**src/rtl/i2c_txn_scheduler.sv**
```systemverilog
// Sequences the I2C transaction engine: codec power-up wait, WM8731 init table
// with retries, then a single user register read/write port.
module i2c_txn_scheduler #(
  parameter logic [6:0]  DEV_ADDR  = 7'h1A,
  parameter logic [19:0] PWR_DELAY = 20'd500000,
  parameter logic [7:0]  GAP       = 8'd100,
  parameter logic [1:0]  MAX_RETRY = 2'd3
) (
  input  logic       clock,
  input  logic       reset,
  input  logic       eng_done,
  input  logic       eng_ack_failed,
  input  logic [7:0] eng_rdata,
  output logic [8:0] dev_address_s,
  output logic [7:0] reg_address_s,
  output logic [7:0] data_s,
  input  logic       usr_req,
  input  logic       usr_rw,
  input  logic [7:0] usr_reg,
  input  logic [7:0] usr_wdata,
  output logic       usr_ack,
  output logic       usr_done,
  output logic [7:0] usr_rdata,
  output logic       usr_err,
  output logic       init_done,
  output logic       init_fault
);

  // state      | meaning
  // PWR_WAIT   | waiting for codec power-up after reset
  // INIT_ISSUE | start pulse for current table entry
  // INIT_WAIT  | table write in flight
  // GAP_WAIT   | idle spacing after any transaction
  // IDLE       | init complete, waiting for a user request
  // USR_ISSUE  | start pulse for the latched user request
  // USR_WAIT   | user transaction in flight
  // FAULT      | a table entry exhausted its retries; terminal until reset
  localparam logic [2:0] S_PWR_WAIT   = 3'd0;
  localparam logic [2:0] S_INIT_ISSUE = 3'd1;
  localparam logic [2:0] S_INIT_WAIT  = 3'd2;
  localparam logic [2:0] S_GAP_WAIT   = 3'd3;
  localparam logic [2:0] S_IDLE       = 3'd4;
  localparam logic [2:0] S_USR_ISSUE  = 3'd5;
  localparam logic [2:0] S_USR_WAIT   = 3'd6;
  localparam logic [2:0] S_FAULT      = 3'd7;

  localparam logic [3:0] TBL_LEN = 4'd11;

  logic [2:0]  state_q, state_d;
  logic [19:0] cnt_q, cnt_d;
  logic [3:0]  idx_q, idx_d;
  logic [1:0]  retry_q, retry_d;
  logic        nack_q, nack_d;
  logic        rw_q, rw_d;
  logic [7:0]  reg_q, reg_d;
  logic [7:0]  wdata_q, wdata_d;
  logic        usr_done_q, usr_done_d;
  logic        usr_err_q, usr_err_d;
  logic [7:0]  usr_rdata_q, usr_rdata_d;
  logic        init_done_q, init_done_d;
  logic        init_fault_q, init_fault_d;

  logic [6:0] tbl_reg;
  logic [8:0] tbl_dat;
  logic       pwr_tc;
  logic       gap_tc;
  logic       nack_eff;
  logic       last_retry;

  // WM8731 register address is 7 bits; data bit 8 rides in the register byte.
  always_comb begin
    tbl_reg = 7'h00;
    tbl_dat = 9'h000;
    case (idx_q)
      4'd0:    begin tbl_reg = 7'h0F; tbl_dat = 9'h000; end
      4'd1:    begin tbl_reg = 7'h00; tbl_dat = 9'h017; end
      4'd2:    begin tbl_reg = 7'h01; tbl_dat = 9'h017; end
      4'd3:    begin tbl_reg = 7'h02; tbl_dat = 9'h079; end
      4'd4:    begin tbl_reg = 7'h03; tbl_dat = 9'h079; end
      4'd5:    begin tbl_reg = 7'h04; tbl_dat = 9'h012; end
      4'd6:    begin tbl_reg = 7'h05; tbl_dat = 9'h000; end
      4'd7:    begin tbl_reg = 7'h06; tbl_dat = 9'h000; end
      4'd8:    begin tbl_reg = 7'h07; tbl_dat = 9'h00A; end
      4'd9:    begin tbl_reg = 7'h08; tbl_dat = 9'h000; end
      4'd10:   begin tbl_reg = 7'h09; tbl_dat = 9'h001; end
      default: begin tbl_reg = 7'h00; tbl_dat = 9'h000; end
    endcase
  end

  assign pwr_tc     = ({1'b0, cnt_q} + 21'd1) >= {1'b0, PWR_DELAY};
  assign gap_tc     = ({1'b0, cnt_q} + 21'd1) >= {13'd0, GAP};
  assign nack_eff   = nack_q | eng_ack_failed;
  assign last_retry = ({1'b0, retry_q} + 3'd1) >= {1'b0, MAX_RETRY};

  always_comb begin
    state_d      = state_q;
    cnt_d        = cnt_q;
    idx_d        = idx_q;
    retry_d      = retry_q;
    nack_d       = nack_q;
    rw_d         = rw_q;
    reg_d        = reg_q;
    wdata_d      = wdata_q;
    usr_done_d   = 1'b0;
    usr_err_d    = 1'b0;
    usr_rdata_d  = usr_rdata_q;
    init_done_d  = init_done_q;
    init_fault_d = init_fault_q;
    case (state_q)
      S_PWR_WAIT: begin
        if (pwr_tc) begin
          state_d = S_INIT_ISSUE;
          cnt_d   = 20'd0;
          idx_d   = 4'd0;
          retry_d = 2'd0;
        end else begin
          cnt_d = cnt_q + 20'd1;
        end
      end
      S_INIT_ISSUE: begin
        nack_d  = 1'b0;
        state_d = S_INIT_WAIT;
      end
      S_INIT_WAIT: begin
        if (eng_ack_failed) nack_d = 1'b1;
        if (eng_done) begin
          cnt_d   = 20'd0;
          state_d = S_GAP_WAIT;
          if (!nack_eff) begin
            idx_d   = idx_q + 4'd1;
            retry_d = 2'd0;
          end else if (!last_retry) begin
            retry_d = retry_q + 2'd1;
          end else begin
            init_fault_d = 1'b1;
            state_d      = S_FAULT;
          end
        end
      end
      S_GAP_WAIT: begin
        if (gap_tc) begin
          cnt_d = 20'd0;
          if (init_done_q) begin
            state_d = S_IDLE;
          end else if (idx_q == TBL_LEN) begin
            init_done_d = 1'b1;
            state_d     = S_IDLE;
          end else begin
            state_d = S_INIT_ISSUE;
          end
        end else begin
          cnt_d = cnt_q + 20'd1;
        end
      end
      S_IDLE: begin
        if (usr_req) begin
          rw_d    = usr_rw;
          reg_d   = usr_reg;
          wdata_d = usr_wdata;
          state_d = S_USR_ISSUE;
        end
      end
      S_USR_ISSUE: begin
        nack_d  = 1'b0;
        state_d = S_USR_WAIT;
      end
      S_USR_WAIT: begin
        if (eng_ack_failed) nack_d = 1'b1;
        if (eng_done) begin
          usr_done_d = 1'b1;
          usr_err_d  = nack_eff;
          if (rw_q && !nack_eff) usr_rdata_d = eng_rdata;
          cnt_d   = 20'd0;
          state_d = S_GAP_WAIT;
        end
      end
      S_FAULT: state_d = S_FAULT;
      default: state_d = S_PWR_WAIT;
    endcase
  end

  always_ff @(posedge clock or negedge reset) begin
    if (!reset) begin
      state_q      <= S_PWR_WAIT;
      cnt_q        <= 20'd0;
      idx_q        <= 4'd0;
      retry_q      <= 2'd0;
      nack_q       <= 1'b0;
      rw_q         <= 1'b0;
      reg_q        <= 8'h00;
      wdata_q      <= 8'h00;
      usr_done_q   <= 1'b0;
      usr_err_q    <= 1'b0;
      usr_rdata_q  <= 8'h00;
      init_done_q  <= 1'b0;
      init_fault_q <= 1'b0;
    end else begin
      state_q      <= state_d;
      cnt_q        <= cnt_d;
      idx_q        <= idx_d;
      retry_q      <= retry_d;
      nack_q       <= nack_d;
      rw_q         <= rw_d;
      reg_q        <= reg_d;
      wdata_q      <= wdata_d;
      usr_done_q   <= usr_done_d;
      usr_err_q    <= usr_err_d;
      usr_rdata_q  <= usr_rdata_d;
      init_done_q  <= init_done_d;
      init_fault_q <= init_fault_d;
    end
  end

  // Bytes are decoded from state so an async reset clears them at once.
  always_comb begin
    dev_address_s = 9'h000;
    reg_address_s = 8'h00;
    data_s        = 8'h00;
    case (state_q)
      S_INIT_ISSUE, S_INIT_WAIT: begin
        dev_address_s = {state_q == S_INIT_ISSUE, DEV_ADDR, 1'b0};
        reg_address_s = {tbl_reg, tbl_dat[8]};
        data_s        = tbl_dat[7:0];
      end
      S_USR_ISSUE, S_USR_WAIT: begin
        dev_address_s = {state_q == S_USR_ISSUE, DEV_ADDR, rw_q};
        reg_address_s = reg_q;
        data_s        = rw_q ? 8'h00 : wdata_q;
      end
      default: ;
    endcase
  end

  assign usr_ack    = (state_q == S_IDLE) & usr_req;
  assign usr_done   = usr_done_q;
  assign usr_err    = usr_err_q;
  assign usr_rdata  = usr_rdata_q;
  assign init_done  = init_done_q;
  assign init_fault = init_fault_q;

endmodule

```
**config.mk**
```make
export PLATFORM = ihp-sg13g2
export DESIGN_NAME = i2c_txn_scheduler
export DESIGN_NICKNAME = d
export VERILOG_FILES = /design/src/rtl/i2c_txn_scheduler.sv
export SDC_FILE = /design/constraint.sdc
export NUM_CORES = 1
export LEC_CHECK = 0
export CORE_ASPECT_RATIO = 1.75
export CORE_MARGIN = 35
export CORE_UTILIZATION = 40
export DETAILED_ROUTE_END_ITERATION = 6
export DONT_BUFFER_PORTS = 1
export PLACE_DENSITY = 0.67
export SLEW_MARGIN = 25
export SYNTH_ARGS = -nofsm -noshare
export SYNTH_HDL_FRONTEND = slang
export SYNTH_SLANG_ARGS = --single-unit
export TNS_END_PERCENT = 50
```
**constraint.sdc**
```tcl
create_clock -name clock -period 1.5 [get_ports clock]
set_input_delay 0.3 -clock clock [delete_from_list [all_inputs] [get_ports clock]]
set_output_delay 0.3 -clock clock [all_outputs]
set_load 0.01 [all_outputs]
```
Word level (Yosys, flattened, before mapping)
Memory sizes are Yosys's and may differ from the RTL's.
Index checks and enable logic that the tools add are counted.
Widths: inputs -> output; s select.
{"block": "op_classes", "magnitude_cmp": 3, "bitwise": 2, "n_eq_ne": 17, "add_sub_neg": 5, "n_reduce_logical": 19, "mux": 35}
{"op": "$mux 20", "count": 3}
{"op": "$pmux 20 s3", "count": 1}
{"op": "$pmux 8 s2", "count": 2}
{"op": "$mux 3", "count": 9}
{"op": "$pmux 3 s8", "count": 1}
{"op": "$add 20x1->21 const B", "count": 1}
{"op": "$ge 21x19->1 const B", "count": 1}
{"op": "$ge 21x7->1 const B", "count": 1}
{"op": "$add 20x1->20 const B", "count": 1}
{"op": "$pmux 9 s2", "count": 1}
{"op": "$eq 3x3->1 const B", "count": 4}
{"op": "$mux 4", "count": 3}
{"op": "$ne 2x2->1 const B", "count": 6}
{"op": "$reduce_and 4->1", "count": 3}
{"op": "$mux 2", "count": 4}
{"op": "$mux 8", "count": 1}
{"op": "$pmux 4 s2", "count": 1}
{"op": "$reduce_and 2->1", "count": 4}
{"op": "$reduce_or 2->1", "count": 4}
{"op": "$mux 1", "count": 7}
{"op": "$eq 3x2->1 const B", "count": 2}
{"op": "$reduce_and 5->1", "count": 1}
{"op": "$add 4x1->4 const B", "count": 1}
{"op": "$eq 4x4->1 const B", "count": 1}
{"op": "16 further kinds", "count": 18}
{"block": "word_totals", "wordCells": 95, "romBits": 176, "in_bits": 30, "mem_count": 1, "regBits": 59}
{"name": "(name not given)", "depth": 16, "width": 11, "rd": 1, "rd_ports_with_merged_regs": 0, "write_ports": 0, "line_no": "74", "source": "case (idx_q)"}

Logic depth before layout (Yosys ltp)
Gate-level depths: netlist of run 1.
{"block": "logic_depth", "depth_word": 6, "depth_mapped": 9, "mapped_depth_nobuf": 6}

Worst setup path before layout of run 1
No wires, ideal clock.
{"block": "synth_path", "path_type": "register to output", "startpoint": "reg state_q[1]", "endpoint": "out data_s[1]", "required_ps": 1200, "arrival_ps": 1037, "path_stages_with_launch": 7, "setup_slack_ps": 163, "path_cell_list": "dfrbpq_1 buf_2 nor2b_1 nor2_1 nor3_1 a22oi_1 nand2_1"}
{"block": "synth_via", "elab_chain_cells": 3, "elab_cells_between_ends": 7, "classes_between": "eq/ne: 4; mux: 1; reduce/logical: 2"}
{"element": "start: declaration", "line_no": "49", "source": "logic [2:0] state_q, state_d;"}
{"element": "start signal: assignment", "line_no": "198", "source": "state_q <= state_d;"}
{"element": "$eq 3x3->1, or another cell as far along", "line_no": "219", "source": "case (state_q)"}
{"element": "$reduce_or 2->1", "line_no": "219"}
{"element": "$pmux 8 s2 (*)", "line_no": "219"}
{"element": "end: declaration", "line_no": "16", "source": "output logic [7:0] data_s,"}
Mark *: on every way between the ends. The rest lies on a longest branch, timed or not.

Final worst setup path of run 1
{"block": "layout_path", "startpoint": "reg idx_q[3]", "endpoint": "out reg_address_s[4]"}
{"block": "layout_via", "elab_chain_cells": 2}
{"element": "start: declaration", "line_no": "51", "source": "logic [3:0] idx_q, idx_d;"}
{"element": "start signal: assignment", "line_no": "200", "source": "idx_q <= idx_d;"}
{"element": "$mem_v2 16x11"}
{"element": "$pmux 8 s2", "line_no": "219"}
{"element": "end: declaration", "line_no": "15", "source": "output logic [7:0] reg_address_s,"}
Every way passes these cells.

==> results of run 1 <==
how the worst max path moves through the flow:
stage                                 from              endpoint  slack (ns)  depth (start not counted)
finish                idx_q[3]$_DFFE_PN0P_      reg_address_s[4]        0.07                          5
global route        state_q[1]$_DFFE_PN0P_             data_s[0]       -0.02                          5
CTS                 state_q[1]$_DFFE_PN0P_             data_s[3]       0.003                          6
detailed placement   cnt_q[11]$_DFFE_PN0P_  cnt_q[4]$_DFFE_PN0P_      -0.003                          6
global placement     cnt_q[11]$_DFFE_PN0P_  cnt_q[5]$_DFFE_PN0P_      -0.002                          6
floorplan           state_q[1]$_DFFE_PN0P_             data_s[1]        0.16                          6
synthesized netlist by cell type (4+ instances only):
cell       n  area share, %
and2_1    13            2.0
nor3_1    21            3.2
inv_1     15            1.4
a21oi_1   14            2.1
nor2_1    23            2.8
nand3b_1   4           0.85
xor2_1     4           0.97
nand4_1    7            1.3
nor4_1     7            1.3
a22oi_1    9            1.6
nand2b_1   4           0.60
buf_4      6            1.5
a21o_1    22            4.7
nand2_1   28            3.4
o21ai_1   25            3.8
nand3_1   13            2.0
nor2b_1   10            1.5
dfrbpq_1  58             47
buf_1     13            1.6
mux2_1    29            8.8
metrics by stage:
step	hold WS [ns]	cell area [sq um]	util (%)	worst slack [ns]
after floorplan	0.278	6020	-	0.163
after global placement	0.288	6020	41.1	-0.00241
after detailed placement	0.298	6020	41.1	-0.00309
after CTS	0.113	6860	46.9	0.00337
after global routing	0.103	7030	48.1	-0.0248
final	0.114	7030	48.1	0.0710
layer usage:
layer	GRT usage (%)	share of wire, %
Metal5	0	0
Metal4	0	4.8
Metal3	7.06	43
Metal2	12.4	52
registers in the layout, indices dropped and copies added, names as in the netlist:
register / cells
reg_q: 8
idx_q: 4
usr_err: 1
usr_done: 1
init_done: 1
retry_q: 2
usr_rdata: 8
wdata_q: 8
nack_q: 1
state_q: 3
rw_q: 1
init_fault: 1
cnt_q: 19
cell usage in the layout, fill, tap and decap left out, types with 2 or more instances in the layout:
cell	synthesis	layout
a21oi_2	1	2
xnor2_1	3	3
nor2b_2	0	2
a22oi_1	9	9
nor2_1	23	20
dfrbpq_2	0	11
nand4_1	7	7
nor2b_1	10	8
buf_16	1	16
nand2_2	1	2
inv_1	15	21
a221oi_1	2	2
nand3b_1	4	4
a21o_2	2	2
nor3_1	21	18
xor2_1	4	4
nor2_2	0	3
or2_1	3	3
buf_1	13	43
tielo	1	4
a21o_1	22	22
nor4_2	2	3
and2_1	13	12
dfrbpq_1	58	47
or4_1	3	3
nand2_1	28	27
nand2b_1	4	4
mux2_1	29	29
nor3_2	1	4
o21ai_1	25	25
a21oi_1	14	13
buf_2	2	9
nand3_1	13	13
buf_4	6	3
nor4_1	7	6
power breakdown:
part | internal, mW | switching, mW
Sequential | 2.29 | 0.0937
Combinational | 0.232 | 0.273
Clock | 1.60 | 0.592
kinds of logic after synthesis:
| kind of cell | share of synthesized area [%] |
|---|---|
| flops | 47.3 |
| buf+inv | 6.23 |
| simple gates | 22.5 |
| other cells | 0.121 |
| mux | 8.77 |
| xor+xnor | 1.69 |
| compound gates | 13.4 |
worst max-delay path: stages, from the launching register on:
cell and delay [ns]:
dfrbpq_1 0.19, buf_1 0.13, xor2_1 0.12, o21ai_1 0.13, a22oi_1 0.09, nor2_1 0.17
cell type report:
type                            instances  area share (%)
Clock buffer                           17            10.7
Inverter                               15            1.16
Timing Repair Buffer                   55            6.22
Tie cell                                4           0.413
Multi-Input combinational cell        257            40.4
Sequential cell                        58            40.7
Clock inverter                          6           0.464
what timing repair did:
action / 4_1_cts / 5_1_grt
endpoints found under the setup margin: 20 / 32
pin swaps: 1 / 9
resized for setup: 11 / 22
setup buffers: 3 / 13
==> out/results.ini, run 1 <==
[status]
violations=max-fanout violations
run_status=finished, violations left

[route]
wl_metal4_microns=637
routed-via-count=2828
wl_metal2_microns=6880
drtPass1Iterations=4
routed_wl_microns=13200
postRouteAntennaNets=0
routedWlPerCell_microns=32.1
drc=0
drt_iter0_drc=120
wl_metal3_microns=5690
vias_per_cell=6.86

[run]
drv_cap=0

[synth]
ys.warnings.count=1
synthDistinctLibCells=38
yosysSeqAreaShare_pct=47.3
synth_ff_type=dfrbpq_1
syn_area_sq_um=6000
avgSynthCellArea_sq_um=16.9
yosys_register_bits=58
synthCells=355

[final_layout]
antennaDiodeCount=0
layout.nets=438
fillers=820
multiInputGateArea_sq_um=2840
finalNonFillerCells=412
drive_gt1_share_pct=15.0
areaGrowthSynthToFinish_pct=17.2
register_area_sq_um=2860

[floorplanning]
die_h_microns=232
die_x_microns=163
die_area_sq_um=37700
rows=42
start_util_pct=41.0
io-pin-count=68
n_tap_cell=0
core_sq_um=14600

[timing]
finalSetupViolCount=0
relSlewSlack_pct=86.2
fmax_mhz=700
drv_fanout=1
final-hold-violation-count=0
finClkSkew_ns=0.00457
post-route-min-period_ns=1.43
rsz0062_at_grt=true
tightest_slew_ns=0.346
fin_setup_tns_ns=0
drv_slew=0
finalCritPeriodShare_pct=95.3

[pwr]
power.density_cell_area_nw_per_um2=723
p_leak_nw=524
power.total_mw=5.08
peakVddDrop_mv=5.61

[cts]
cts_sinks=58
cts_tree=built
clk_path_buf_depth=2
clk_pin_slew_worst_paths_ns=0.03
cts_hold_buffers=0
clk_latency_ns=0.29
cts.htree.levels=4
cts_made_buffers=17
clock-root-buffer=buf_8

[placed_design]
dp_cells=373
port_buffers=0
gp_congestion=0.533
dp_hpwl_microns=10000

[worst_setup_path]
cp-end-kind=primary output
ff2ff_setup_slack_ns=0.09
critical_path_arrival_ns=1.13
crit_type=reg2out
r2r-end=cnt_q[6]$_DFFE_PN0P_
required_ns=1.20
rr_worst_depth=6
rr_startpoint=cnt_q[7]$_DFFE_PN0P_
cp_max_fo=6
critPathLaunchType=register

[hold_path]
hold_path_class=in2async

[global_routing]
overflow=0
grt_antenna_before_repair=0
grt_max_degree=59
grt_pass1_vias=2575
grt_usage_pct=4.73
grt_pass1_wl_microns=19200

Power figures use the tool's default switching activity.
==> inputs of run 2 (changes only) <==
==> constraint.sdc (replaced) <==
create_clock -name clock -period 1.45 [get_ports clock]
set_input_delay 0.29 -clock clock [delete_from_list [all_inputs] [get_ports clock]]
set_output_delay 0.29 -clock clock [all_outputs]
set_load 0.01 [all_outputs]
==> run 2 against run 1 <==
Compared with the run above: the flow still finishes with violations (max-fanout violations); global-route usage hardly changed; clock power is 3% higher; critical path depth is 2 higher; power is 4.1% higher; clock-buffer cell count stayed put; flip-flop and latch count stayed put; register-to-register slack worse by 0.06 ns; clock skew is 0.0029 ns higher; core utilization is 1.3 points higher; first-iteration DRC count is 4.2% lower; cell area is 2.8% higher; sequential share of layout area is 1.1 points lower; critical endpoint is now cnt_q[5]$_DFFE_PN0P_.
==> out/results.ini, run 2 (synthesized netlist as in run 1, its figures left out) <==
[status]
run_status=finished, violations left
violations=max-fanout violations

[worst_setup_path]
cp_max_fo=7
critical_path_arrival_ns=1.60
cp-end-kind=register
crit_chain=nand4_1 -> nor4_2 -> xnor2_1 -> or4_1 -> buf_4 -> a22oi_1 -> a21o_1
cp_num_buf_inv=1
slowest_stage=dfrbpq_1
path_delay_family=simple AND/OR/NAND/NOR gates
worst-path-stages=7
crit_type=reg2reg
critPathLaunchType=register
slowest_delay_ns=0.23
required_ns=1.63
rr_worst_depth=7

[hold_path]
hold_path_class=in2async

[floorplanning]
n_tap_cell=0
io-pin-count=68
die_h_microns=232
rows=42
start_util_pct=41.0
die_x_microns=163
core_sq_um=14600
die_area_sq_um=37700

[route]
routedWlPerCell_microns=31.6
vias_per_cell=6.53
routed-via-count=2763
drtPass1Iterations=5
postRouteAntennaNets=0
drc=0
drt_iter0_drc=115
routed_wl_microns=13400

[cts]
cts.htree.levels=4
clock-root-buffer=buf_8
clk_path_buf_depth=2
cts_made_buffers=17
cts_hold_buffers=0
clk_pin_slew_worst_paths_ns=0.03
cts_sinks=58
clk_latency_ns=0.30
cts_tree=built

[global_routing]
grt_antenna_before_repair=0
grt_pass1_wl_microns=19400
overflow=0
grt_pass1_vias=2765
grt_max_degree=59
grt_usage_pct=4.71

[timing]
drv_slew=0
final-hold-violation-count=0
rsz0062_at_grt=true
finalCritPeriodShare_pct=97.8
layout_setup_ws_ns=0.0312
drv_fanout=1
post-route-min-period_ns=1.42
tightest_slew_ns=0.385
fin_setup_tns_ns=0
fmax_mhz=705
finClkSkew_ns=0.00746
finalSetupViolCount=0
relSlewSlack_pct=84.6

[final_layout]
antennaDiodeCount=0
layout.nets=449
drive_gt1_share_pct=18.7
final_cell_mix=buf_1, dfrbpq_1, mux2_1, nand2_1, o21ai_1
fillers=839
final_common_cell=buf_1
areaGrowthSynthToFinish_pct=20.4
regMostFlops=cnt_q
largest_reg_flops=19

[pwr]
peakVddDrop_mv=7.28
power.density_cell_area_nw_per_um2=732
p_leak_nw=509

[placed_design]
gp_congestion=0.531
port_buffers=0
pre_cts_ws_ns=0.00672
dp_hpwl_microns=10200

[run]
drv_cap=0

-- run 2: changes by cell type in the layout (fill, tap and decap cells not counted), sizes merged --
cell	change
buf	+11
-- run 2: final cells by class --
type | instances | area, sq um | area share [%]
multi-input combinational | 257 | 2880 | 39.9
sequential | 58 | 2860 | 39.6
clock buffer | 17 | 749 | 10.4
timing repair buffer | 66 | 584 | 8.08
inverter | 15 | 87.1 | 1.20
clock inverter | 6 | 32.7 | 0.452
tie | 4 | 29.0 | 0.402
-- run 2: power breakdown --
part / internal, mW / switching [mW]
clock: 1.66 / 0.610
combinational: 0.262 / 0.295
sequential: 2.37 / 0.0960
total: 4.29 / 1.00
-- run 2: stage by stage --
step	std cells	hold WS, ns	area (sq um)	total power, mW	utilization [%]
CTS	409	0.0956	6960	5.26	47.5
global placement	382	0.291	6110	2.95	41.7
floorplan	358	0.278	6020	2.82	-
detailed placement	382	0.301	6110	2.96	41.7
global route	423	0.0970	7230	5.46	49.4
finish	423	0.109	7230	5.29	49.4
-- run 2: routing by layer --
metal	part of all wire [%]	vias up	track usage (%)	wire length [microns]
Metal5	0	-	0	0
Metal4	3.0	0	0	406
Metal3	43	62	7.21	5740
Metal2	54	1277	12.1	7210
Metal1	-	1424	-	-
-- run 2: worst register-to-register path: cells and delay by family (launching register included) --
family | cells | stage delay (ns)
flip-flops | 1 | 0.23
buffers and inverters | 1 | 0.10
AO/OA/AOI/OAI | 2 | 0.17
AND/OR/NAND/NOR | 3 | 0.68
XOR/XNOR | 1 | 0.13
-- run 2: path summary, 6_finish.rpt --
check                                      startpoint                      to  slack, ns
max in group asynchronous                       reset    cnt_q[7]$_DFFE_PN0P_       1.30
worst max register to register  cnt_q[12]$_DFFE_PN0P_    cnt_q[5]$_DFFE_PN0P_       0.03
min in group clock                           eng_done  init_fault$_DFFE_PN0P_       0.12
worst max-delay path            cnt_q[12]$_DFFE_PN0P_    cnt_q[5]$_DFFE_PN0P_       0.03
worst min register to register     nack_q$_DFFE_PN0P_      nack_q$_DFFE_PN0P_       0.31
worst min-delay path                            reset    cnt_q[9]$_DFFE_PN0P_       0.11
-- run 2: what timing repair did --
action	CTS	global route
pin swaps	1	19
endpoints found under the setup margin	26	36
endpoints found under the hold margin	0	0
resized for setup	13	35
setup buffers	4	14
